Note: the PDK is modified. The flow below ran on ASAP7 with modified .lib files, in which the cells' delays, pin capacitances and power were randomly rescaled. The results are therefore not those of the original ASAP7. The other PDK files (.lef, .gds, wire RC) are unchanged.

### config.mk
export PLATFORM = asap7
export DESIGN_NAME = mem_port_arbiter
export DESIGN_NICKNAME = d
export VERILOG_FILES = /design/src/rtl/mem_port_arbiter.sv
export SDC_FILE = /design/constraint.sdc
export NUM_CORES = 1
export LEC_CHECK = 0
export ABC_AREA = 1
export ABC_CLOCK_PERIOD_IN_PS = 290
export BC_NLDM_LIB_FILES = /design/modified/asap7sc7p5t_AO_RVT_FF_nldm_211120.lib /design/modified/asap7sc7p5t_INVBUF_RVT_FF_nldm_220122.lib /design/modified/asap7sc7p5t_OA_RVT_FF_nldm_211120.lib /design/modified/asap7sc7p5t_SIMPLE_RVT_FF_nldm_211120.lib /design/modified/asap7sc7p5t_SEQ_RVT_FF_nldm_220123.lib
export BUFFER_PORTS_ARGS = -buffer_cell BUFx4_ASAP7_75t_R
export CAP_MARGIN = 20
export CORE_MARGIN = 3
export CORE_UTILIZATION = 40
export CORNER = BC
export CTS_BUF_LIST = BUFx8_ASAP7_75t_R
export CTS_CLUSTER_DIAMETER = 20
export DETAILED_ROUTE_END_ITERATION = 8
export GPL_TIMING_DRIVEN = 0
export PLACE_DENSITY = 0.76
export SYNTH_ARGS = -nofsm -noshare
export SYNTH_HDL_FRONTEND = slang
export SYNTH_SLANG_ARGS = --single-unit
### constraint.sdc
# times in ps, capacitances in fF
create_clock -name clk -period 290 [get_ports clk]
set_clock_uncertainty 20 [all_clocks]
set_input_delay 14.5 -clock clk [delete_from_list [all_inputs] [get_ports clk]]
set_output_delay 14.5 -clock clk [all_outputs]
set_load 0.5 [all_outputs]
### src/rtl/mem_port_arbiter.sv
// Arbiter sharing one single-ported instruction/data memory between the fetch
// port and the data port; the data port wins ties, but neither port is granted twice in a row while the other waits.
module mem_port_arbiter #(
    parameter int ADDR_W  = 32,
    parameter int DATA_W  = 32,
    parameter int MEM_LAT = 2
) (
    input  logic              clk,
    input  logic              rst,
    input  logic              if_req,
    input  logic [ADDR_W-1:0] if_addr,
    input  logic              if_kill,
    output logic [DATA_W-1:0] if_rdata,
    output logic              if_valid,
    output logic              if_stall,
    input  logic              dm_req,
    input  logic              dm_we,
    input  logic [ADDR_W-1:0] dm_addr,
    input  logic [DATA_W-1:0] dm_wdata,
    input  logic [2:0]        dm_size,
    output logic [DATA_W-1:0] dm_rdata,
    output logic              dm_valid,
    output logic              dm_stall,
    output logic              mem_en,
    output logic              mem_we,
    output logic [ADDR_W-1:0] mem_addr,
    output logic [DATA_W-1:0] mem_wdata,
    output logic [2:0]        mem_size,
    input  logic [DATA_W-1:0] mem_rdata,
    output logic              busy
);
    localparam int CNT_W = $clog2(MEM_LAT + 1);
    localparam logic OWN_IF = 1'b0;
    localparam logic OWN_DM = 1'b1;

    typedef enum logic [1:0] {S_IDLE, S_WAIT, S_RESP} state_t;

    state_t            state_q, state_d;
    logic              owner_q, owner_d;
    logic [CNT_W-1:0]  cnt_q, cnt_d;
    logic              kill_q, kill_d;
    logic              mem_en_q, mem_en_d;
    logic              mem_we_q, mem_we_d;
    logic [ADDR_W-1:0] mem_addr_q, mem_addr_d;
    logic [DATA_W-1:0] mem_wdata_q, mem_wdata_d;
    logic [2:0]        mem_size_q, mem_size_d;
    logic [DATA_W-1:0] if_rdata_q, if_rdata_d;
    logic [DATA_W-1:0] dm_rdata_q, dm_rdata_d;
    logic              if_valid_q, if_valid_d;
    logic              dm_valid_q, dm_valid_d;
    logic              grant_if, grant_dm;

    always_comb begin
        state_d     = state_q;
        owner_d     = owner_q;
        cnt_d       = cnt_q;
        kill_d      = kill_q;
        mem_en_d    = mem_en_q;
        mem_we_d    = mem_we_q;
        mem_addr_d  = mem_addr_q;
        mem_wdata_d = mem_wdata_q;
        mem_size_d  = mem_size_q;
        if_rdata_d  = if_rdata_q;
        dm_rdata_d  = dm_rdata_q;
        if_valid_d  = 1'b0;
        dm_valid_d  = 1'b0;
        grant_if    = 1'b0;
        grant_dm    = 1'b0;

        case (state_q)
            S_IDLE: begin
                if (dm_req) begin
                    grant_dm = 1'b1;
                end else if (if_req) begin
                    grant_if = 1'b1;
                end
            end
            S_WAIT: begin
                cnt_d = cnt_q - CNT_W'(1);
                if (owner_q == OWN_IF && if_kill) begin
                    kill_d = 1'b1;
                end
                if (cnt_q == CNT_W'(1)) begin
                    kill_d      = 1'b0;
                    mem_en_d    = 1'b0;
                    mem_we_d    = 1'b0;
                    mem_addr_d  = '0;
                    mem_wdata_d = '0;
                    mem_size_d  = '0;
                    // A kill seen in the final cycle still suppresses the response.
                    if (owner_q == OWN_IF && (kill_q || if_kill)) begin
                        state_d = S_IDLE;
                    end else begin
                        state_d = S_RESP;
                        if (owner_q == OWN_DM) begin
                            dm_valid_d = 1'b1;
                            if (!mem_we_q) begin
                                dm_rdata_d = mem_rdata;
                            end
                        end else begin
                            if_valid_d = 1'b1;
                            if_rdata_d = mem_rdata;
                        end
                    end
                end
            end
            S_RESP: begin
                // The owner's req is still up for the access just completed.
                if (owner_q == OWN_DM && if_req) begin
                    grant_if = 1'b1;
                end else if (owner_q == OWN_IF && dm_req) begin
                    grant_dm = 1'b1;
                end else begin
                    state_d = S_IDLE;
                end
            end
            default: state_d = S_IDLE;
        endcase

        if (grant_dm) begin
            state_d     = S_WAIT;
            owner_d     = OWN_DM;
            cnt_d       = CNT_W'(MEM_LAT);
            kill_d      = 1'b0;
            mem_en_d    = 1'b1;
            mem_we_d    = dm_we;
            mem_addr_d  = dm_addr;
            mem_wdata_d = dm_wdata;
            mem_size_d  = dm_size;
        end else if (grant_if) begin
            state_d     = S_WAIT;
            owner_d     = OWN_IF;
            cnt_d       = CNT_W'(MEM_LAT);
            kill_d      = 1'b0;
            mem_en_d    = 1'b1;
            mem_we_d    = 1'b0;
            mem_addr_d  = if_addr;
            mem_wdata_d = '0;
            mem_size_d  = 3'b010;
        end
    end

    always_ff @(posedge clk or negedge rst) begin
        if (!rst) begin
            state_q     <= S_IDLE;
            owner_q     <= OWN_IF;
            cnt_q       <= '0;
            kill_q      <= 1'b0;
            mem_en_q    <= 1'b0;
            mem_we_q    <= 1'b0;
            mem_addr_q  <= '0;
            mem_wdata_q <= '0;
            mem_size_q  <= '0;
            if_rdata_q  <= '0;
            dm_rdata_q  <= '0;
            if_valid_q  <= 1'b0;
            dm_valid_q  <= 1'b0;
        end else begin
            state_q     <= state_d;
            owner_q     <= owner_d;
            cnt_q       <= cnt_d;
            kill_q      <= kill_d;
            mem_en_q    <= mem_en_d;
            mem_we_q    <= mem_we_d;
            mem_addr_q  <= mem_addr_d;
            mem_wdata_q <= mem_wdata_d;
            mem_size_q  <= mem_size_d;
            if_rdata_q  <= if_rdata_d;
            dm_rdata_q  <= dm_rdata_d;
            if_valid_q  <= if_valid_d;
            dm_valid_q  <= dm_valid_d;
        end
    end

    assign mem_en    = mem_en_q;
    assign mem_we    = mem_we_q;
    assign mem_addr  = mem_addr_q;
    assign mem_wdata = mem_wdata_q;
    assign mem_size  = mem_size_q;
    assign if_rdata  = if_rdata_q;
    assign dm_rdata  = dm_rdata_q;
    assign if_valid  = if_valid_q;
    assign dm_valid  = dm_valid_q;
    assign if_stall  = if_req & ~if_valid_q;
    assign dm_stall  = dm_req & ~dm_valid_q;
    assign busy      = (state_q != S_IDLE);

endmodule

### asap7_excerpts/config.mk
# Some lines of asap7/config.mk
# A value set with ?= is a default, which the design's own settings replace.
export DONT_USE_CELLS          = *x1p*_ASAP7* *xp*_ASAP7*
export DONT_USE_CELLS          += SDF* ICG*
export IO_PLACER_H             ?= M4
export IO_PLACER_V             ?= M5
export PLACE_DENSITY ?= 0.60
export MIN_ROUTING_LAYER       ?= M2
export MIN_CLK_ROUTING_LAYER   ?= M4
export MAX_ROUTING_LAYER       ?= M7
### asap7_excerpts/tech.lef
# Some lines of asap7/lef/asap7_tech_1x_201209.lef
LAYER M1
  TYPE ROUTING ;
  DIRECTION VERTICAL ;
  PITCH 0.036 ;
  WIDTH 0.018 ;
END M1
LAYER M2
  TYPE ROUTING ;
  DIRECTION HORIZONTAL ;
  WIDTH 0.018 ;
  PITCH 0.045 0.036 ;
END M2
LAYER M3
  TYPE ROUTING ;
  DIRECTION VERTICAL ;
  PITCH 0.036 ;
  WIDTH 0.018 ;
END M3
LAYER M4
  TYPE ROUTING ;
  DIRECTION HORIZONTAL ;
  PITCH 0.048 ;
  WIDTH 0.024 ;
END M4
LAYER M5
  TYPE ROUTING ;
  DIRECTION VERTICAL ;
  PITCH 0.048 ;
  WIDTH 0.024 ;
END M5
LAYER M6
  TYPE ROUTING ;
  DIRECTION HORIZONTAL ;
  PITCH 0.064 ;
  WIDTH 0.032 ;
END M6
LAYER M7
  TYPE ROUTING ;
  DIRECTION VERTICAL ;
  PITCH 0.064 ;
  WIDTH 0.032 ;
  TYPE ROUTING ;
  DIRECTION VERTICAL ;
END M7
# Some lines of asap7/lef/asap7sc7p5t_28_R_1x_220121a.lef
SITE asap7sc7p5t
  CLASS CORE ;
  SIZE 0.054 BY 0.270 ;
END asap7sc7p5t
### asap7_excerpts/setRC.tcl
# Some lines of asap7/setRC.tcl
# kohm/um and fF/um, for estimates until the routed wires are extracted.
set_layer_rc -layer M2 -resistance 4.62311E-02 -capacitance 1.84542E-01
set_layer_rc -layer M3 -resistance 3.63251E-02 -capacitance 1.53955E-01
set_layer_rc -layer M4 -resistance 2.03083E-02 -capacitance 1.89434E-01
set_layer_rc -layer M5 -resistance 1.93005E-02 -capacitance 1.71593E-01
set_layer_rc -layer M6 -resistance 1.18619E-02 -capacitance 1.76146E-01
set_layer_rc -layer M7 -resistance 1.25311E-02 -capacitance 1.47030E-01
set_wire_rc -signal -resistance 3.23151E-02 -capacitance 1.73323E-01
set_wire_rc -clock -resistance 5.13971E-02 -capacitance 1.44549E-01
### asap7_excerpts/modified/cells.lib
/* modified .lib: these are not the original PDK's values */
/* An excerpt, not the whole library; the values are the modified ones that the flow read. Cells:
   for some kinds of gate, the type with the most instances after synthesis (run 1). Some cells of
   the worst setup path after layout (run 1) are included. Delay tables are given for some arcs of
   that path, cut to the rows and columns near its slews and loads. Where several tables fit an
   arc's edges, the slowest sets its delay; tables that set no delay on this path are left out. The
   other tables are samples, cut to their first index points. All files have the units and
   conditions of the first. Other cells, attributes and tables are omitted. */
/* /design/modified/asap7sc7p5t_AO_RVT_FF_nldm_211120.lib (modified) */
library (asap7sc7p5t_AO_RVT_FF_nldm_211120) {
  delay_model : table_lookup;
  capacitive_load_unit (1,ff);
  leakage_power_unit : "1pW";
  time_unit : "1ps";
  voltage_unit : "1V";
  nom_voltage : 0.77;
  lu_table_template (delay_template_7x7_x1) {
    variable_1 : input_net_transition;
    variable_2 : total_output_net_capacitance;
  }
  power_lut_template (power_template_7x7_x1) {
    variable_1 : input_transition_time;
    variable_2 : total_output_net_capacitance;
  }
  cell (AO21x2_ASAP7_75t_R) {
    area : 0.10206;
    pin (Y) {
      direction : output;
      function : "(A1 * A2) + (B)";
      timing () {
        related_pin : "A1";
        timing_sense : positive_unate;
        timing_type : combinational;
        cell_rise (delay_template_7x7_x1) {
          index_1 ("10, 20");
          index_2 ("1.44, 2.88");
          values ( \
            "10.6579, 12.3534", \
            "11.8265, 13.5187" \
          );
        }
      }
    }
    pin (A1) {
      direction : input;
      capacitance : 0.520493;
    }
    pin (A2) {
      direction : input;
      capacitance : 0.533869;
    }
    pin (B) {
      direction : input;
      capacitance : 0.534081;
    }
  }
  cell (AOI211x1_ASAP7_75t_R) {
    area : 0.17496;
    pin (Y) {
      direction : output;
      function : "(!A1 * !B * !C) + (!A2 * !B * !C)";
      timing () {
        related_pin : "A1";
        timing_sense : negative_unate;
        timing_type : combinational;
        cell_fall (delay_template_7x7_x1) {
          index_1 ("10, 20");
          index_2 ("5.76, 11.52");
          values ( \
            "21.8541, 37.3106", \
            "23.2046, 38.6889" \
          );
        }
      }
      timing () {
        related_pin : "B";
        timing_sense : negative_unate;
        timing_type : combinational;
        when : "(!A1 * A2 * !C)";
        cell_rise (delay_template_7x7_x1) {
          index_1 ("40, 80");
          index_2 ("5.76, 11.52");
          values ( \
            "24.7452, 39.3654", \
            "30.2293, 45.8421" \
          );
        }
      }
    }
    pin (A1) {
      direction : input;
      capacitance : 0.769247;
    }
    pin (A2) {
      direction : input;
      capacitance : 0.83748;
    }
    pin (B) {
      direction : input;
      capacitance : 0.819061;
    }
    pin (C) {
      direction : input;
      capacitance : 0.890131;
    }
  }
  cell (AOI21x1_ASAP7_75t_R) {
    area : 0.11664;
    leakage_power () {
      value : 43.628;
    }
    pin (Y) {
      direction : output;
      function : "(!A1 * !B) + (!A2 * !B)";
      internal_power () {
        related_pin : "B";
        when : "(!A1 * !A2)";
        rise_power (power_template_7x7_x1) {
          index_1 ("5, 10");
          index_2 ("0.36, 0.72, 1.44");
          values ( \
            "0.418992, 0.425161, 0.431572", \
            "0.411941, 0.415363, 0.4214" \
          );
        }
      }
    }
    pin (A1) {
      direction : input;
      capacitance : 1.04142;
    }
    pin (A2) {
      direction : input;
      capacitance : 0.915407;
    }
    pin (B) {
      direction : input;
      capacitance : 1.04296;
    }
  }
}
/* /design/modified/asap7sc7p5t_INVBUF_RVT_FF_nldm_220122.lib (modified) */
library (asap7sc7p5t_INVBUF_RVT_FF_nldm_211120) {
  lu_table_template (delay_template_7x7_x1) {
    variable_1 : input_net_transition;
    variable_2 : total_output_net_capacitance;
  }
  power_lut_template (power_template_7x7_x1) {
    variable_1 : input_transition_time;
    variable_2 : total_output_net_capacitance;
  }
  cell (BUFx2_ASAP7_75t_R) {
    area : 0.0729;
    leakage_power () {
      value : 46.9684;
    }
    pin (Y) {
      direction : output;
      function : "A";
      timing () {
        related_pin : "A";
        timing_sense : positive_unate;
        timing_type : combinational;
        cell_rise (delay_template_7x7_x1) {
          index_1 ("5, 10");
          index_2 ("1.44, 2.88, 5.76");
          values ( \
            "12.3197, 14.54, 18.477", \
            "13.8, 16.0146, 19.9541" \
          );
        }
      }
    }
    pin (A) {
      direction : input;
      capacitance : 0.669369;
    }
  }
  cell (BUFx4f_ASAP7_75t_R) {
    area : 0.11664;
    pin (Y) {
      direction : output;
      function : "A";
      timing () {
        related_pin : "A";
        timing_sense : positive_unate;
        timing_type : combinational;
        cell_rise (delay_template_7x7_x1) {
          index_1 ("10, 20");
          index_2 ("2.88, 5.76, 11.52");
          values ( \
            "13.3208, 15.5242, 19.4741", \
            "15.853, 18.0624, 21.9949" \
          );
        }
      }
    }
    pin (A) {
      direction : input;
      capacitance : 1.26434;
    }
  }
  cell (INVx1_ASAP7_75t_R) {
    area : 0.04374;
    leakage_power () {
      value : 24.4622;
    }
    pin (Y) {
      direction : output;
      function : "!A";
      internal_power () {
        related_pin : "A";
        rise_power (power_template_7x7_x1) {
          index_1 ("5, 10, 20");
          index_2 ("0.72, 1.44");
          values ( \
            "0.146747, 0.151136", \
            "0.141292, 0.143934", \
            "0.143198, 0.14423" \
          );
        }
      }
    }
    pin (A) {
      direction : input;
      capacitance : 0.656367;
    }
  }
  cell (INVx2_ASAP7_75t_R) {
    area : 0.05832;
    pin (Y) {
      direction : output;
      function : "!A";
      timing () {
        related_pin : "A";
        timing_sense : negative_unate;
        timing_type : combinational;
        cell_rise (delay_template_7x7_x1) {
          index_1 ("20, 40");
          index_2 ("1.44, 2.88");
          values ( \
            "7.51564, 10.2492", \
            "9.98998, 13.6055" \
          );
        }
      }
    }
    pin (A) {
      direction : input;
      capacitance : 1.26763;
    }
  }
}
/* /design/modified/asap7sc7p5t_OA_RVT_FF_nldm_211120.lib (modified) */
library (asap7sc7p5t_OA_RVT_FF_nldm_211120) {
  lu_table_template (delay_template_7x7_x1) {
    variable_1 : input_net_transition;
    variable_2 : total_output_net_capacitance;
  }
  cell (OA21x2_ASAP7_75t_R) {
    area : 0.10206;
    leakage_power () {
      value : 62.7483;
    }
    pin (Y) {
      direction : output;
      function : "(A1 * B) + (A2 * B)";
      timing () {
        related_pin : "A1";
        timing_sense : positive_unate;
        timing_type : combinational;
        cell_rise (delay_template_7x7_x1) {
          index_1 ("5, 10, 20");
          index_2 ("1.44, 2.88, 5.76");
          values ( \
            "16.2535, 18.8833, 23.3879", \
            "17.7722, 20.4027, 24.9038", \
            "20.684, 23.2874, 27.7793" \
          );
        }
      }
    }
    pin (A1) {
      direction : input;
      capacitance : 0.612173;
    }
    pin (A2) {
      direction : input;
      capacitance : 0.642005;
    }
    pin (B) {
      direction : input;
      capacitance : 0.629958;
    }
  }
}
/* /design/modified/asap7sc7p5t_SIMPLE_RVT_FF_nldm_211120.lib (modified) */
library (asap7sc7p5t_SIMPLE_RVT_FF_nldm_250407) {
  lu_table_template (delay_template_7x7) {
    variable_1 : input_net_transition;
    variable_2 : total_output_net_capacitance;
  }
  cell (AND2x2_ASAP7_75t_R) {
    area : 0.08748;
    cell_leakage_power : 63.9726;
    leakage_power () {
      value : 63.9726;
    }
    pin (Y) {
      direction : output;
      function : "(A * B)";
      timing () {
        related_pin : "A";
        timing_sense : positive_unate;
        timing_type : combinational;
        cell_rise (delay_template_7x7) {
          index_1 ("5, 10");
          index_2 ("1.44, 2.88, 5.76");
          values ( \
            "9.23567, 10.8171, 13.5451", \
            "9.85213, 11.432, 14.1564" \
          );
        }
      }
    }
    pin (A) {
      direction : input;
      capacitance : 0.446766;
    }
    pin (B) {
      direction : input;
      capacitance : 0.455839;
    }
  }
  cell (NAND2x1_ASAP7_75t_R) {
    area : 0.08748;
    cell_leakage_power : 70.8321;
    leakage_power () {
      value : 70.8321;
    }
    pin (Y) {
      direction : output;
      function : "(!A) + (!B)";
      timing () {
        related_pin : "A";
        timing_sense : negative_unate;
        timing_type : combinational;
        cell_rise (delay_template_7x7) {
          index_1 ("5, 10");
          index_2 ("0.72, 1.44, 2.88");
          values ( \
            "7.75494, 9.7572, 13.6493", \
            "9.39398, 11.4082, 15.3268" \
          );
        }
      }
    }
    pin (A) {
      direction : input;
      capacitance : 0.820025;
    }
    pin (B) {
      direction : input;
      capacitance : 0.821218;
    }
  }
  cell (NOR2x1_ASAP7_75t_R) {
    area : 0.08748;
    cell_leakage_power : 26.6063;
    leakage_power () {
      value : 26.6063;
    }
    pin (Y) {
      direction : output;
      function : "(!A * !B)";
      timing () {
        related_pin : "A";
        timing_sense : negative_unate;
        timing_type : combinational;
        cell_rise (delay_template_7x7) {
          index_1 ("5, 10, 20");
          index_2 ("0.72, 1.44");
          values ( \
            "6.86443, 8.7756", \
            "8.09743, 10.0696", \
            "9.68593, 12.0373" \
          );
        }
      }
    }
    pin (A) {
      direction : input;
      capacitance : 1.26375;
    }
    pin (B) {
      direction : input;
      capacitance : 1.28086;
    }
  }
  cell (TIEHIx1_ASAP7_75t_R) {
    area : 0.04374;
    cell_leakage_power : 0.397829;
    leakage_power () {
      value : 0.397829;
    }
    pin (H) {
      direction : output;
      function : "1";
    }
  }
  cell (XOR2x2_ASAP7_75t_R) {
    area : 0.16038;
    cell_leakage_power : 105.672;
    leakage_power () {
      value : 105.672;
    }
    pin (Y) {
      direction : output;
      function : "(A * !B) + (!A * B)";
      timing () {
        related_pin : "A";
        timing_sense : non_unate;
        timing_type : combinational;
        cell_rise (delay_template_7x7) {
          index_1 ("5, 10, 20");
          index_2 ("1.44, 2.88, 5.76");
          values ( \
            "19.2461, 21.4001, 25.0668", \
            "20.4687, 22.6261, 26.2921", \
            "22.5949, 24.7541, 28.4223" \
          );
        }
      }
    }
    pin (A) {
      direction : input;
      capacitance : 0.926118;
    }
    pin (B) {
      direction : input;
      capacitance : 1.00602;
    }
  }
}
/* /design/modified/asap7sc7p5t_SEQ_RVT_FF_nldm_220123.lib (modified) */
library (asap7sc7p5t_SEQ_RVT_FF_nldm_220123) {
  lu_table_template (delay_template_7x7) {
    variable_1 : input_net_transition;
    variable_2 : total_output_net_capacitance;
  }
  power_lut_template (passive_power_template_7x1) {
    variable_1 : input_transition_time;
  }
  cell (DFFASRHQNx1_ASAP7_75t_R) {
    area : 0.37908;
    leakage_power () {
      value : 173.511;
    }
    pin (QN) {
      direction : output;
      function : "IQN";
      timing () {
        related_pin : "CLK";
        timing_sense : non_unate;
        timing_type : rising_edge;
        cell_fall (delay_template_7x7) {
          index_1 ("10, 20");
          index_2 ("2.88, 5.76, 11.52");
          values ( \
            "36.2209, 43.4437, 55.0951", \
            "38.3243, 45.5475, 57.1969" \
          );
        }
      }
    }
    pin (CLK) {
      direction : input;
      capacitance : 0.508184;
      internal_power () {
        when : "(!D * !RESETN * !SETN * !QN)";
        rise_power (passive_power_template_7x1) {
          index_1 ("5, 10, 20");
          values ( \
            "0.42147, 0.415372, 0.409465" \
          );
        }
      }
    }
    pin (D) {
      direction : input;
      capacitance : 0.629663;
    }
    pin (RESETN) {
      direction : input;
      capacitance : 0.810938;
    }
    pin (SETN) {
      direction : input;
      capacitance : 1.1761;
    }
    ff (IQN,IQNN) {
      clear : "!SETN";
      clocked_on : "CLK";
      next_state : "!D";
      preset : "!RESETN";
    }
  }
}
# results with the modified .lib
# Use of the excerpt's cells after synthesis (run 1)
# synth_cell_usage
cell	n	total_area_um2
INVx1	174	7.611
DFFASRHQNx1	141	53.450
AOI21x1	98	11.431
NAND2x1	74	6.474
AND2x2	42	3.674
NOR2x1	34	2.974
BUFx2	24	1.750
AO21x2	10	1.021
INVx2	4	0.233
OA21x2	3	0.306
AOI211x1	2	0.350
XOR2x2	1	0.160
BUFx4f	1	0.117
TIEHIx1	1	0.044
other types (5)	77	8.835
total	686	98.430

# Cell delays on the worst setup path of the routed design (run 1)
# Extracted parasitics: loads include the wires, and delays are computed at the effective capacitance, not at the whole load.
# layout_path_start
path_type	register to register
launch_clock_arrival_ps	46.4
# layout_arcs
cell	arc	edge_in_out	input_wire_delay_ps	input_transition_ps	load_cap_fF	cell_delay_ps
DFFASRHQNx1	CLK->QN	rise->fall	0.0	11.9	5.41	42.5
INVx2	A->Y	fall->rise	0.8	30.8	1.71	9.4
AOI211x1	A1->Y	rise->fall	0.1	11.3	8.14	27.6
AOI211x1	B->Y	fall->rise	1.2	57.0	6.24	28.0
BUFx6f	A->Y	rise->rise	0.7	44.5	11.71	22.6
BUFx4f	A->Y	rise->rise	1.7	16.8	7.54	18.2
AO21x2	A1->Y	rise->rise	0.8	14.6	0.73	10.3
BUFx2	A->Y	rise->rise	0.1	4.3	0.78	11.1
# layout_capture
arrival_time_ps	221.6
required_ps	307.9
slack_ps	86.3

# results with the modified .lib
==> results of run 1 <==
layout by cell type, fill, tap and decap left out:
cell	Yosys	routed
BUFx2_ASAP7_75t_R	24	495
BUFx4_ASAP7_75t_R	0	274
INVx1_ASAP7_75t_R	174	174
DFFASRHQNx1_ASAP7_75t_R	141	141
TIEHIx1_ASAP7_75t_R	1	141
AOI21x1_ASAP7_75t_R	98	98
NAND2x1_ASAP7_75t_R	74	74
AND2x2_ASAP7_75t_R	42	42
NOR2x1_ASAP7_75t_R	34	34
AOI22x1_ASAP7_75t_R	32	32
AO21x1_ASAP7_75t_R	29	29
BUFx8_ASAP7_75t_R	0	19
AO21x2_ASAP7_75t_R	10	10
AND3x1_ASAP7_75t_R	6	6
BUFx3_ASAP7_75t_R	6	6
INVx5_ASAP7_75t_R	0	5
INVx2_ASAP7_75t_R	4	4
BUFx6f_ASAP7_75t_R	4	4
OA21x2_ASAP7_75t_R	3	3
CKINVDCx5p33_ASAP7_75t_R	0	3
AOI211x1_ASAP7_75t_R	2	2
INVx3_ASAP7_75t_R	0	2
INVx4_ASAP7_75t_R	0	2
BUFx16f_ASAP7_75t_R	0	2
BUFx4f_ASAP7_75t_R	1	1
XOR2x2_ASAP7_75t_R	1	1
INVx6_ASAP7_75t_R	0	1
critical path: cells and delay by family (launching register included):
family / cells / cell delay (ps)
compound gates: 3 / 66
buf+inv: 4 / 61
flops: 1 / 43
synthesized netlist by cell type:
library cell,instances,area share [%]
DFFASRHQNx1_ASAP7_75t_R,141,54
BUFx2_ASAP7_75t_R,24,1.8
AOI22x1_ASAP7_75t_R,32,4.7
OA21x2_ASAP7_75t_R,3,0.31
INVx1_ASAP7_75t_R,174,7.7
AOI211x1_ASAP7_75t_R,2,0.36
AO21x2_ASAP7_75t_R,10,1.0
TIEHIx1_ASAP7_75t_R,1,0.044
BUFx3_ASAP7_75t_R,6,0.53
INVx2_ASAP7_75t_R,4,0.24
NAND2x1_ASAP7_75t_R,74,6.6
AND2x2_ASAP7_75t_R,42,3.7
BUFx4f_ASAP7_75t_R,1,0.12
AO21x1_ASAP7_75t_R,29,2.6
NOR2x1_ASAP7_75t_R,34,3.0
AND3x1_ASAP7_75t_R,6,0.53
BUFx6f_ASAP7_75t_R,4,0.59
XOR2x2_ASAP7_75t_R,1,0.16
AOI21x1_ASAP7_75t_R,98,12
how the worst max path moves through the flow:
stage / start / to / slack, ps / cells after the start
3_3_place_gp: state_q[1]$_DFFE_PN0P_ / mem_wdata[30]$_DFFE_PN0P_ / 100 / 6
5_1_grt: state_q[1]$_DFFE_PN0P_ / mem_wdata[27]$_DFFE_PN0P_ / 77 / 9
4_1_cts: state_q[1]$_DFFE_PN0P_ / mem_addr[22]$_DFFE_PN0P_ / 91 / 7
6_report: state_q[1]$_DFFE_PN0P_ / mem_wdata[27]$_DFFE_PN0P_ / 86 / 7
3_5_place_dp: state_q[1]$_DFFE_PN0P_ / mem_size[2]$_DFFE_PN0P_ / 99 / 8
2_1_floorplan: state_q[1]$_DFFE_PN0P_ / mem_size[2]$_DFFE_PN0P_ / 117 / 8
area by class of cell:
type                       count  area share, %
buffer                        35          1.689
clock inverter                13          1.085
inverter                     178          4.455
tie                          141          3.503
sequential                   141          30.36
clock buffer                  19          1.888
multi-input combinational    331          19.38
timing repair buffer         747          35.75
tap                          114          1.888
cell families after synthesis:
family | after synthesis | share of synthesized area, %
other | 1 | 0.04444
and+or+nand+nor | 156 | 13.86
AOI/OAI and AO/OA | 174 | 20.63
DFF | 141 | 54.30
xor gates and xnor gates | 1 | 0.1629
buffers and inverters | 213 | 10.99
report_power, final:
group          switching, mW  total (mW)  internal (mW)  leakage (nW)
clock                  0.334       0.655          0.321          2.32
sequential             0.123        1.69           1.57          14.6
combinational           1.15        2.61           1.46          41.9
total                   1.61        4.96           3.35          58.9
sequential cells by signal, indices dropped and copies added, names as in the netlist, 2 cells and up:
| signal | count |
|---|---|
| mem_wdata | 32 |
| state_q | 2 |
| mem_size | 3 |
| if_rdata | 32 |
| mem_addr | 32 |
| dm_rdata | 32 |
| cnt_q | 2 |
what timing repair did:
item,in CTS,in global routing
hold endpoints to repair,134,157
setup endpoints to repair,0,0
hold buffers,252,219
routing by layer:
| metal | global-route usage [%] | wire (um) | vias to the layer above |
|---|---|---|---|
| M3 | 15.70 | 1947 | 742 |
| M7 | 0 | 0 | - |
| M5 | 5.044 | 285 | 6 |
| M6 | 0 | 0 | 0 |
| M2 | 13.45 | 1066 | 5241 |
| M1 | - | - | 3740 |
| M4 | 5.687 | 503 | 206 |
per-stage QoR:
| stage | utilization [%] | power, mW | area (um^2) |
|---|---|---|---|
| CTS | 66.16 | 4.794 | 159.4 |
| global route | 73.05 | 5.113 | 176.1 |
| floorplan | - | 2.943 | 104.6 |
| global placement | 56.36 | 3.841 | 135.8 |
| detailed placement | 56.36 | 3.859 | 135.8 |
| finish | 73.05 | 4.955 | 176.1 |
==> impl_results.rst, run 1 <==
.. list-table::
   :header-rows: 1

   * - Metric
     - Value
   * - Leakage power
     - 58.89 nW
   * - Total wirelength of the detailed-routed design
     - 3803 um
   * - Mean cell area of the mapped netlist
     - 0.1435 um^2
   * - List of cells traversed by the critical path
     - INVx2, AOI211x1, AOI211x1, BUFx6f, BUFx4f, AO21x2, BUFx2
   * - Kind of capture point of the worst setup path
     - flop
   * - DR DRC count
     - 0
   * - Count of filler cells inserted in the layout
     - 945
   * - FP Rows
     - 57
   * - Post-CTS Setup Inserts
     - 0
   * - Crit path top cell by count
     - AOI211x1_ASAP7_75t_R
   * - PD cells
     - 28150 mW/mm^2
   * - Via Count
     - 9935
   * - Peak fanout along the critical path
     - 10
   * - Violated checks
     - negative hold slack
   * - Final ANT Viol Nets
     - 0
   * - Vias in the first global route
     - 8525
   * - Via density per instance
     - 5.780
   * - Weighted congestion at the end of routability-driven global placement
     - 0.5219
   * - Detailed-routing iteration count for the pre-antenna-repair pass
     - 4
   * - Die area
     - 470.3 um^2
   * - Hold Vio Cnt, Final
     - 1
   * - Setup violators final
     - 0
   * - Launch point of the worst reg-to-reg path
     - state_q[1]$_DFFE_PN0P_
   * - WL/cell
     - 2.212 um
   * - Setup slack at placement
     - 99.25 ps
   * - Starting utilization of the core area
     - 40.84%
   * - Sum of net half-perimeters after detailed placement
     - 2340 um
   * - Post-route clock period utilization
     - 70.25%
   * - Setup_tns
     - 0 ps
   * - Sequential-to-total area share from yosys stat
     - 54.30%
   * - Post-placement cell count
     - 1214
   * - GRT Residual Overflow
     - 0
   * - Count of port buffers added during placement
     - 274
   * - Total CTS buffers
     - 17
   * - Required time of the critical path
     - 308 ps
   * - Final-report max-slew violation count
     - 0
   * - ANT cells
     - 0
   * - Reg2Reg Setup Slack
     - 86 ps
   * - Area occupied by multi-input gates
     - 34.12 um^2
   * - Worst-case hold slack
     - -0.6066 ps
   * - Clock-pin transition on the worst setup and hold timing paths
     - 13 ps
   * - Classification of the worst-slack hold path
     - in -> reg
   * - Startpoint of the tightest hold check path
     - if_req
   * - Post-route non-filler standard cell count
     - 1719
   * - Share of layout cells above drive strength 1
     - 54.45%
   * - Category of the critical setup timing path
     - reg -> reg
   * - Violation count after the first detailed-routing iteration
     - 173
   * - Post-cts sizing count
     - 0
   * - RSZ-0062 raised after global routing
     - false
   * - Mapped Area
     - 98.43 um^2
   * - Layout overhead on the synthesized area
     - 78.86%
   * - Clock period minus worst slack
     - 203.7 ps
   * - Maximum buffer depth of the clock tree
     - 2
   * - Worst endpoint data arrival time
     - 222 ps
   * - Count of synthesis-stage warnings from yosys
     - 1
   * - Max-slew headroom
     - 51.59%
   * - Peak supply drop
     - 11.65 mV
   * - Post-synthesis sequential element count
     - 141
   * - Worst setup SP type
     - flop
   * - Area of the core region
     - 241.0 um^2
   * - Slack of the critical path
     - 86.27 ps
   * - Hold depth
     - 6
   * - Cell variety after synth
     - 19
   * - Boundary pin count
     - 275
   * - Worst R2R End
     - mem_wdata[27]$_DFFE_PN0P_
   * - Number of maximum-capacitance violations
     - 0
   * - Clock tree from TritonCTS
     - built
   * - WHS Endpoint
     - mem_size[1]$_DFFE_PN0P_
   * - GR Util All Layers
     - 8.058%
   * - CTS H-tree depth
     - 4
   * - Run status
     - complete, but fails checks
   * - Transition time of the tightest slew-check pin
     - 154.9 ps
   * - Register area
     - 53.45 um^2
   * - First-pass GRT wire length
     - 4752 um
   * - Clk sink count
     - 141
   * - Post-Synthesis Cells
     - 686
   * - Die outline width
     - 21.69 um
   * - Master of the slowest instance on the critical path
     - DFFASRHQNx1_ASAP7_75t_R
   * - Pin count of the biggest net entering global routing
     - 142
   * - Worst r2r path cells
     - 7
   * - Top achievable clock speed
     - 4908 MHz
   * - Vertical die dimension
     - 21.69 um
   * - Maximum single-stage delay on the critical path
     - 43 ps
   * - Number of nets in the layout
     - 1729
   * - CTS root buffer
     - BUFx8_ASAP7_75t_R
   * - Worst skew pair latency
     - 47 ps
Note: power is estimated with default switching activity, not from simulation.
==> run 2, diff against run 1 <==
--- a/config.mk
+++ b/config.mk
@@ -6,7 +6,7 @@
 export NUM_CORES = 1
 export LEC_CHECK = 0
 export ABC_AREA = 1
-export ABC_CLOCK_PERIOD_IN_PS = 290
+export ABC_CLOCK_PERIOD_IN_PS = 170
 export BC_NLDM_LIB_FILES = /design/modified/asap7sc7p5t_AO_RVT_FF_nldm_211120.lib /design/modified/asap7sc7p5t_INVBUF_RVT_FF_nldm_220122.lib /design/modified/asap7sc7p5t_OA_RVT_FF_nldm_211120.lib /design/modified/asap7sc7p5t_SIMPLE_RVT_FF_nldm_211120.lib /design/modified/asap7sc7p5t_SEQ_RVT_FF_nldm_220123.lib
 export BUFFER_PORTS_ARGS = -buffer_cell BUFx4_ASAP7_75t_R
 export CAP_MARGIN = 20
@@ -17,7 +17,7 @@
 export CTS_CLUSTER_DIAMETER = 20
 export DETAILED_ROUTE_END_ITERATION = 8
 export GPL_TIMING_DRIVEN = 0
-export PLACE_DENSITY = 0.76
+export PLACE_DENSITY = 0.78
 export SYNTH_ARGS = -nofsm -noshare
 export SYNTH_HDL_FRONTEND = slang
 export SYNTH_SLANG_ARGS = --single-unit
==> constraint.sdc (replaced) <==
# times in ps, capacitances in fF
create_clock -name clk -period 170 [get_ports clk]
set_clock_uncertainty 20 [all_clocks]
set_input_delay 8.5 -clock clk [delete_from_list [all_inputs] [get_ports clk]]
set_output_delay 8.5 -clock clk [all_outputs]
set_load 0.5 [all_outputs]
# results with the modified .lib
==> impl_results.rst, run 2 (same netlist as run 1, synthesis figures left out) <==
.. list-table::
   :header-rows: 1

   * - Metric
     - Value
   * - WL/cell
     - 2.376 um (was 2.212 um)
   * - Via Count
     - 10800 (was 9935)
   * - Worst setup SP type
     - flop (unchanged)
   * - Transition time of the tightest slew-check pin
     - 102.5 ps (was 154.9 ps)
   * - Max-slew headroom
     - 67.97% (was 51.59%)
   * - Design area
     - 183.0 um^2 (was 176.1 um^2)
   * - Classification of the worst-slack hold path
     - in -> reg (unchanged)
   * - CTS H-tree depth
     - 4 (unchanged)
   * - Worst-case hold slack
     - -15.63 ps (was -0.6066 ps)
   * - Setup violators final
     - 21 (was 0)
   * - Boundary pin count
     - 275 (unchanged)
   * - GR Util All Layers
     - 8.241% (was 8.058%)
   * - Run status
     - complete, but fails checks (unchanged)
   * - List of cells traversed by the critical path
     - INVx2, AOI211x1, AOI211x1, BUFx6f, BUFx3, NAND2x1, NAND2x1 (was INVx2, AOI211x1, AOI211x1, BUFx6f, BUFx4f, AO21x2, BUFx2)
   * - Setup slack at placement
     - -22.05 ps (was 99.25 ps)
   * - Via density per instance
     - 5.949 (was 5.780)
   * - Placement Cell Area
     - 135.9 um^2 (was 135.8 um^2)
   * - Post-route clock period utilization
     - 102.1% (was 70.25%)
   * - Final-report max-slew violation count
     - 0 (unchanged)
   * - Count of filler cells inserted in the layout
     - 952 (was 945)
   * - Maximum single-stage delay on the critical path
     - 43 ps (about the same)
   * - Clk sink count
     - 141 (unchanged)
   * - Final ANT Viol Nets
     - 0 (unchanged)
   * - PD cells
     - 44280 mW/mm^2 (was 28150 mW/mm^2)
   * - Hold Vio Cnt, Final
     - 4 (was 1)
   * - Most frequent standard cell in the layout excluding fill and tap cells
     - BUFx2_ASAP7_75t_R (unchanged)
   * - DR DRC count
     - 0 (unchanged)
   * - Clock tree from TritonCTS
     - built (unchanged)
   * - Die area
     - 470.3 um^2 (unchanged)
   * - Sum of net half-perimeters after detailed placement
     - 2368 um (was 2340 um)
   * - Kind of capture point of the worst setup path
     - flop (unchanged)
   * - Wire length on M4
     - 489 um (was 503 um)
   * - Layout overhead on the synthesized area
     - 85.87% (was 78.86%)
   * - M3 layer wire length in the routed design
     - 2213 um (was 1947 um)
   * - Peak supply drop
     - 17.35 mV (was 11.65 mV)
   * - Setup_tns
     - -19.30 ps (was 0 ps)
   * - Category of the critical setup timing path
     - reg -> reg (unchanged)
   * - Worst endpoint data arrival time
     - 189 ps (was 222 ps)
   * - First-pass GRT wire length
     - 4880 um (was 4752 um)
   * - Clock-pin transition on the worst setup and hold timing paths
     - 12 ps (was 13 ps)
   * - Hold depth
     - 5 (was 6)
   * - Weighted congestion at the end of routability-driven global placement
     - 0.5345 (was 0.5219)
   * - Number of maximum-capacitance violations
     - 0 (unchanged)
   * - RSZ-0062 raised after global routing
     - true (was false)
   * - GRT Residual Overflow
     - 0 (unchanged)
   * - Number of nets in the layout
     - 1825 (was 1729)
   * - Share of layout cells above drive strength 1
     - 57.08% (was 54.45%)
   * - Total wirelength of the detailed-routed design
     - 4313 um (was 3803 um)
   * - Total power
     - 8.101 mW (was 4.955 mW)
   * - Commonest non-fill, non-tap cells in the layout
     - BUFx2_ASAP7_75t_R, BUFx4_ASAP7_75t_R, INVx1_ASAP7_75t_R (unchanged)
   * - ANT cells
     - 0 (unchanged)
   * - Die outline width
     - 21.69 um (unchanged)
   * - Worst r2r path cells
     - 7 (unchanged)
   * - Register area
     - 53.45 um^2 (unchanged)
   * - Starting utilization of the core area
     - 40.84% (unchanged)
   * - Required time of the critical path
     - 186 ps (was 308 ps)
   * - M2 wire length
     - 1147 um (was 1066 um)
   * - Violated checks
     - negative hold slack, negative setup slack (was negative hold slack)
   * - Peak fanout along the critical path
     - 10 (unchanged)
   * - Violation count after the first detailed-routing iteration
     - 149 (was 173)
   * - Clock period minus worst slack
     - 173.6 ps (was 203.7 ps)
   * - Vertical die dimension
     - 21.69 um (unchanged)
   * - Detailed-routing iteration count for the pre-antenna-repair pass
     - 4 (unchanged)
   * - Count of port buffers added during placement
     - 274 (unchanged)
   * - CTS root buffer
     - BUFx8_ASAP7_75t_R (unchanged)
   * - Top achievable clock speed
     - 5759 MHz (was 4908 MHz)
   * - Total CTS buffers
     - 17 (unchanged)
   * - Leakage power
     - 61.08 nW (was 58.89 nW)
   * - Area of the core region
     - 241.0 um^2 (unchanged)
   * - Area occupied by multi-input gates
     - 34.31 um^2 (was 34.12 um^2)
   * - Worst skew pair latency
     - 47 ps (about the same)
   * - Maximum buffer depth of the clock tree
     - 2 (unchanged)
   * - Slack of the critical path
     - -3.638 ps (was 86.27 ps)
   * - Vias in the first global route
     - 8608 (was 8525)
   * - Pin count of the biggest net entering global routing
     - 142 (unchanged)
   * - FP Rows
     - 57 (unchanged)
   * - Master of the slowest instance on the critical path
     - DFFASRHQNx1_ASAP7_75t_R (unchanged)
run 2: cell types whose count changed in the layout (fill, tap and decap cells not counted), moves of 2 or more:
cell / previous run / this run
NOR2x1_ASAP7_75t_R: 34 / 32
BUFx8_ASAP7_75t_R: 19 / 17
BUFx2_ASAP7_75t_R: 495 / 576
INVx5_ASAP7_75t_R: 5 / 1
CKINVDCx5p33_ASAP7_75t_R: 3 / 0
INVx4_ASAP7_75t_R: 2 / 6
NOR2x2_ASAP7_75t_R: 0 / 2
INVx1_ASAP7_75t_R: 174 / 177
BUFx3_ASAP7_75t_R: 6 / 17
INVx6_ASAP7_75t_R: 1 / 3
BUFx12f_ASAP7_75t_R: 0 / 2
BUFx6f_ASAP7_75t_R: 4 / 7
run 2: layer usage:
layer  vias to the layer above  GRT usage [%]  share of wire, %
M7                           -              0              0.14
M6                           2              0             0.023
M5                          10          5.466                11
M4                         254          5.032                11
M3                         895          16.29                51
M2                        5705          13.92                27
M1                        3932              -                 -
run 2: worst paths after layout:
path                                          start                       end  slack, ps
min reg2reg                dm_rdata[22]$_DFFE_PN0P_  dm_rdata[22]$_DFFE_PN0P_         12
max reg2reg                  state_q[1]$_DFFE_PN0P_  mem_addr[11]$_DFFE_PN0P_         -4
min in group asynchronous                       rst  if_rdata[19]$_DFFE_PN0P_          9
max in group asynchronous                       rst   mem_addr[6]$_DFFE_PN0P_          4
min                                      dm_addr[3]   mem_addr[3]$_DFFE_PN0P_        -16
max                          state_q[1]$_DFFE_PN0P_  mem_addr[11]$_DFFE_PN0P_         -4
run 2: critical path: cells and delay by family (launching register included):
kind / cells / cell delay (ps)
AO/OA/AOI/OAI: 2 / 28
buffers and inverters: 3 / 47
flip-flops: 1 / 43
AND/OR/NAND/NOR: 2 / 20
run 2: layout make-up:
class / count / share of cell area, %
repair buffers: 844 / 38.42
flip-flops and latches: 141 / 29.22
multi-input cells: 331 / 18.75
inverters: 178 / 4.296
tie cells: 141 / 3.371
plain buffers: 34 / 1.825
well taps: 114 / 1.817
clock buffers: 17 / 1.626
clock inverters: 15 / 0.6774
run 2: report_power, final:
| group | leakage (nW) | switching, mW | total [mW] | internal, mW |
|---|---|---|---|---|
| Sequential | 14.6 | 0.221 | 2.90 | 2.68 |
| Clock | 2.07 | 0.551 | 1.04 | 0.489 |
| Combinational | 44.4 | 1.91 | 4.16 | 2.26 |
run 2: timing repair:
item | 4_1_cts | 5_1_grt
gates resized for setup | 7 | 8
cloned | 1 | 1
setup buffers | 6 | 5
hold buffers | 252 | 303
pin swaps | 2 | 0
endpoints found under the hold margin | 140 | 160
endpoints found under the setup margin | 127 | 70
run 2: stage by stage:
step,instances,util [%]
finish,1815,75.91
global route,1815,75.91
CTS,1504,66.12
detailed placement,1214,56.40
global placement,1214,56.40
floorplan,826,-
==> run 3, diff against run 2 <==
--- a/config.mk
+++ b/config.mk
@@ -6,7 +6,7 @@
 export NUM_CORES = 1
 export LEC_CHECK = 0
 export ABC_AREA = 1
-export ABC_CLOCK_PERIOD_IN_PS = 170
+export ABC_CLOCK_PERIOD_IN_PS = 180
 export BC_NLDM_LIB_FILES = /design/modified/asap7sc7p5t_AO_RVT_FF_nldm_211120.lib /design/modified/asap7sc7p5t_INVBUF_RVT_FF_nldm_220122.lib /design/modified/asap7sc7p5t_OA_RVT_FF_nldm_211120.lib /design/modified/asap7sc7p5t_SIMPLE_RVT_FF_nldm_211120.lib /design/modified/asap7sc7p5t_SEQ_RVT_FF_nldm_220123.lib
 export BUFFER_PORTS_ARGS = -buffer_cell BUFx4_ASAP7_75t_R
 export CAP_MARGIN = 20
@@ -17,7 +17,7 @@
 export CTS_CLUSTER_DIAMETER = 20
 export DETAILED_ROUTE_END_ITERATION = 8
 export GPL_TIMING_DRIVEN = 0
-export PLACE_DENSITY = 0.78
+export PLACE_DENSITY = 0.76
 export SYNTH_ARGS = -nofsm -noshare
 export SYNTH_HDL_FRONTEND = slang
 export SYNTH_SLANG_ARGS = --single-unit
==> constraint.sdc (replaced) <==
# times in ps, capacitances in fF
create_clock -name clk -period 180 [get_ports clk]
set_clock_uncertainty 20 [all_clocks]
set_input_delay 9 -clock clk [delete_from_list [all_inputs] [get_ports clk]]
set_output_delay 9 -clock clk [all_outputs]
set_load 0.5 [all_outputs]
# results with the modified .lib
==> impl_results.rst, run 3 (same netlist as run 1, synthesis figures left out) <==
.. list-table::
   :header-rows: 1

   * - Metric
     - Value
   * - Run status
     - complete, no violations (was complete, but fails checks)
   * - Post-route clock period utilization
     - 99.71% (was 102.1%)
   * - Required time of the critical path
     - 204 ps (was 186 ps)
   * - Worst-case hold slack
     - 0.1793 ps (was -15.63 ps)
   * - Weighted congestion at the end of routability-driven global placement
     - 0.5219 (was 0.5345)
   * - Setup_tns
     - 0 ps (was -19.30 ps)
   * - Final ANT Viol Nets
     - 0 (unchanged)
   * - Violation count after the first detailed-routing iteration
     - 182 (was 149)
   * - Number of nets in the layout
     - 1800 (was 1825)
   * - Total power
     - 7.696 mW (was 8.101 mW)
   * - Final-report max-slew violation count
     - 0 (unchanged)
   * - Peak fanout along the critical path
     - 10 (unchanged)
   * - Transition time of the tightest slew-check pin
     - 120.4 ps (was 102.5 ps)
   * - Boundary pin count
     - 275 (unchanged)
   * - Vias in the first global route
     - 8582 (was 8608)
   * - Share of layout cells above drive strength 1
     - 56.44% (was 57.08%)
   * - Clock period minus worst slack
     - 179.5 ps (was 173.6 ps)
   * - CTS H-tree depth
     - 4 (unchanged)
   * - WL/cell
     - 2.417 um (was 2.376 um)
   * - Worst setup SP type
     - flop (unchanged)
   * - Die outline width
     - 21.69 um (unchanged)
   * - Starting utilization of the core area
     - 40.84% (unchanged)
   * - Clock-pin transition on the worst setup and hold timing paths
     - 12 ps (about the same)
   * - Setup slack at placement
     - -10.75 ps (was -22.05 ps)
   * - Slack of the critical path
     - 0.5142 ps (was -3.638 ps)
   * - DR DRC count
     - 0 (unchanged)
   * - Category of the critical setup timing path
     - reg -> reg (unchanged)
   * - GRT Residual Overflow
     - 0 (unchanged)
   * - Commonest non-fill, non-tap cells in the layout
     - BUFx2_ASAP7_75t_R, BUFx4_ASAP7_75t_R, INVx1_ASAP7_75t_R (unchanged)
   * - Setup violators final
     - 0 (was 21)
   * - Hold Vio Cnt, Final
     - 0 (was 4)
   * - Max-slew headroom
     - 62.39% (was 67.97%)
   * - FP Rows
     - 57 (unchanged)
   * - Pin count of the biggest net entering global routing
     - 142 (unchanged)
   * - Area of the core region
     - 241.0 um^2 (unchanged)
   * - Die area
     - 470.3 um^2 (unchanged)
   * - Clk sink count
     - 141 (unchanged)
   * - Post-route non-filler standard cell count
     - 1790 (was 1815)
   * - Detailed-routing iteration count for the pre-antenna-repair pass
     - 4 (unchanged)
   * - Number of maximum-capacitance violations
     - 0 (unchanged)
   * - Sum of net half-perimeters after detailed placement
     - 2340 um (was 2368 um)
   * - Final core utilization
     - 75.29% (was 75.91%)
   * - CTS root buffer
     - BUFx8_ASAP7_75t_R (unchanged)
   * - Worst skew pair latency
     - 48 ps (was 47 ps)
   * - Vertical die dimension
     - 21.69 um (unchanged)
   * - Post-placement cell count
     - 1214 (unchanged)
   * - Design area
     - 181.4 um^2 (was 183.0 um^2)
   * - Worst endpoint data arrival time
     - 204 ps (was 189 ps)
   * - RSZ-0062 raised after global routing
     - true (unchanged)
   * - Top achievable clock speed
     - 5571 MHz (was 5759 MHz)
   * - Maximum buffer depth of the clock tree
     - 2 (unchanged)
   * - Clock tree from TritonCTS
     - built (unchanged)
   * - ANT cells
     - 0 (unchanged)
   * - Most frequent standard cell in the layout excluding fill and tap cells
     - BUFx2_ASAP7_75t_R (unchanged)
   * - Total CTS buffers
     - 17 (unchanged)
   * - Kind of capture point of the worst setup path
     - flop (unchanged)
   * - Placement Cell Area
     - 135.8 um^2 (was 135.9 um^2)
   * - Count of port buffers added during placement
     - 274 (unchanged)
   * - Via density per instance
     - 5.970 (was 5.949)
   * - Peak supply drop
     - 17.39 mV (was 17.35 mV)
   * - Via Count
     - 10690 (was 10800)
   * - Classification of the worst-slack hold path
     - in -> reg (unchanged)
   * - Total wirelength of the detailed-routed design
     - 4327 um (was 4313 um)
   * - PD cells
     - 42410 mW/mm^2 (was 44280 mW/mm^2)
   * - GR Util All Layers
     - 8.032% (was 8.241%)
   * - Leakage power
     - 60.19 nW (was 61.08 nW)
   * - Layout overhead on the synthesized area
     - 84.34% (was 85.87%)
   * - First-pass GRT wire length
     - 4738 um (was 4880 um)
## run 3: changes by cell type in the layout (fill, tap and decap cells not counted), moves of 2 or more
cell | before | now
BUFx2_ASAP7_75t_R | 576 | 559
BUFx3_ASAP7_75t_R | 17 | 12
INVx4_ASAP7_75t_R | 6 | 2
INVx5_ASAP7_75t_R | 1 | 5
CKINVDCx5p33_ASAP7_75t_R | 0 | 3
INVx1_ASAP7_75t_R | 177 | 174
BUFx12f_ASAP7_75t_R | 2 | 0
BUFx6f_ASAP7_75t_R | 7 | 5
BUFx8_ASAP7_75t_R | 17 | 19
INVx6_ASAP7_75t_R | 3 | 1
NOR2x1_ASAP7_75t_R | 32 | 34
NOR2x2_ASAP7_75t_R | 2 | 0
## run 3: power breakdown
part           switching, mW  internal [mW]
clock network          0.541          0.516
registers              0.206           2.53
logic                   1.80           2.10
## run 3: repair_timing
action	CTS	global route
hold buffers	252	284
setup buffers	6	0
hold endpoints to repair	139	172
resized for setup	2	3
cloned	1	0
pin swaps	2	3
setup endpoints to repair	93	72
## run 3: per-layer routing
layer	up-vias	wire, um	global-route usage (%)
M5	6	426	5.127
M4	254	566	5.501
M2	5596	1155	13.88
M3	944	2172	15.31
M6	4	0	0
M1	3882	-	-
M7	-	6	0
## run 3: area by class of cell
cell class,instances,area (um^2)
Buffer,34,2.974
Clock buffer,19,3.324
Clock inverter,13,1.910
Fill cell,910,59.56
Inverter,178,7.844
Multi-Input combinational cell,331,34.18
Sequential cell,141,53.45
Tap cell,114,3.324
Tie cell,141,6.167
Timing Repair Buffer,819,68.28
## run 3: worst max-delay path: stages, from the launching register on
cell and delay [ps]:
DFFASRHQNx1_ASAP7_75t_R 43, INVx2_ASAP7_75t_R 9, AOI211x1_ASAP7_75t_R 16, BUFx3_ASAP7_75t_R 21, BUFx2_ASAP7_75t_R 24, AND2x2_ASAP7_75t_R 13
BUFx2_ASAP7_75t_R 13, AO21x2_ASAP7_75t_R 12
## run 3: path summary, 6_finish.rpt
kind | start | end | slack [ps] | cells after the start
max in group asynchronous | rst | mem_addr[23]$_DFFE_PN0P_ | 59 | 6
min | dm_req | mem_size[1]$_DFFE_PN0P_ | 0.2 | 7
min in group asynchronous | rst | if_rdata[18]$_DFFE_PN0P_ | 2 | 5
min reg2reg | dm_rdata[30]$_DFFE_PN0P_ | dm_rdata[30]$_DFFE_PN0P_ | 12 | 3
max | state_q[1]$_DFFE_PN0P_ | mem_wdata[26]$_DFFE_PN0P_ | 0.5 | 7
max reg2reg | state_q[1]$_DFFE_PN0P_ | mem_wdata[26]$_DFFE_PN0P_ | 0.5 | 7
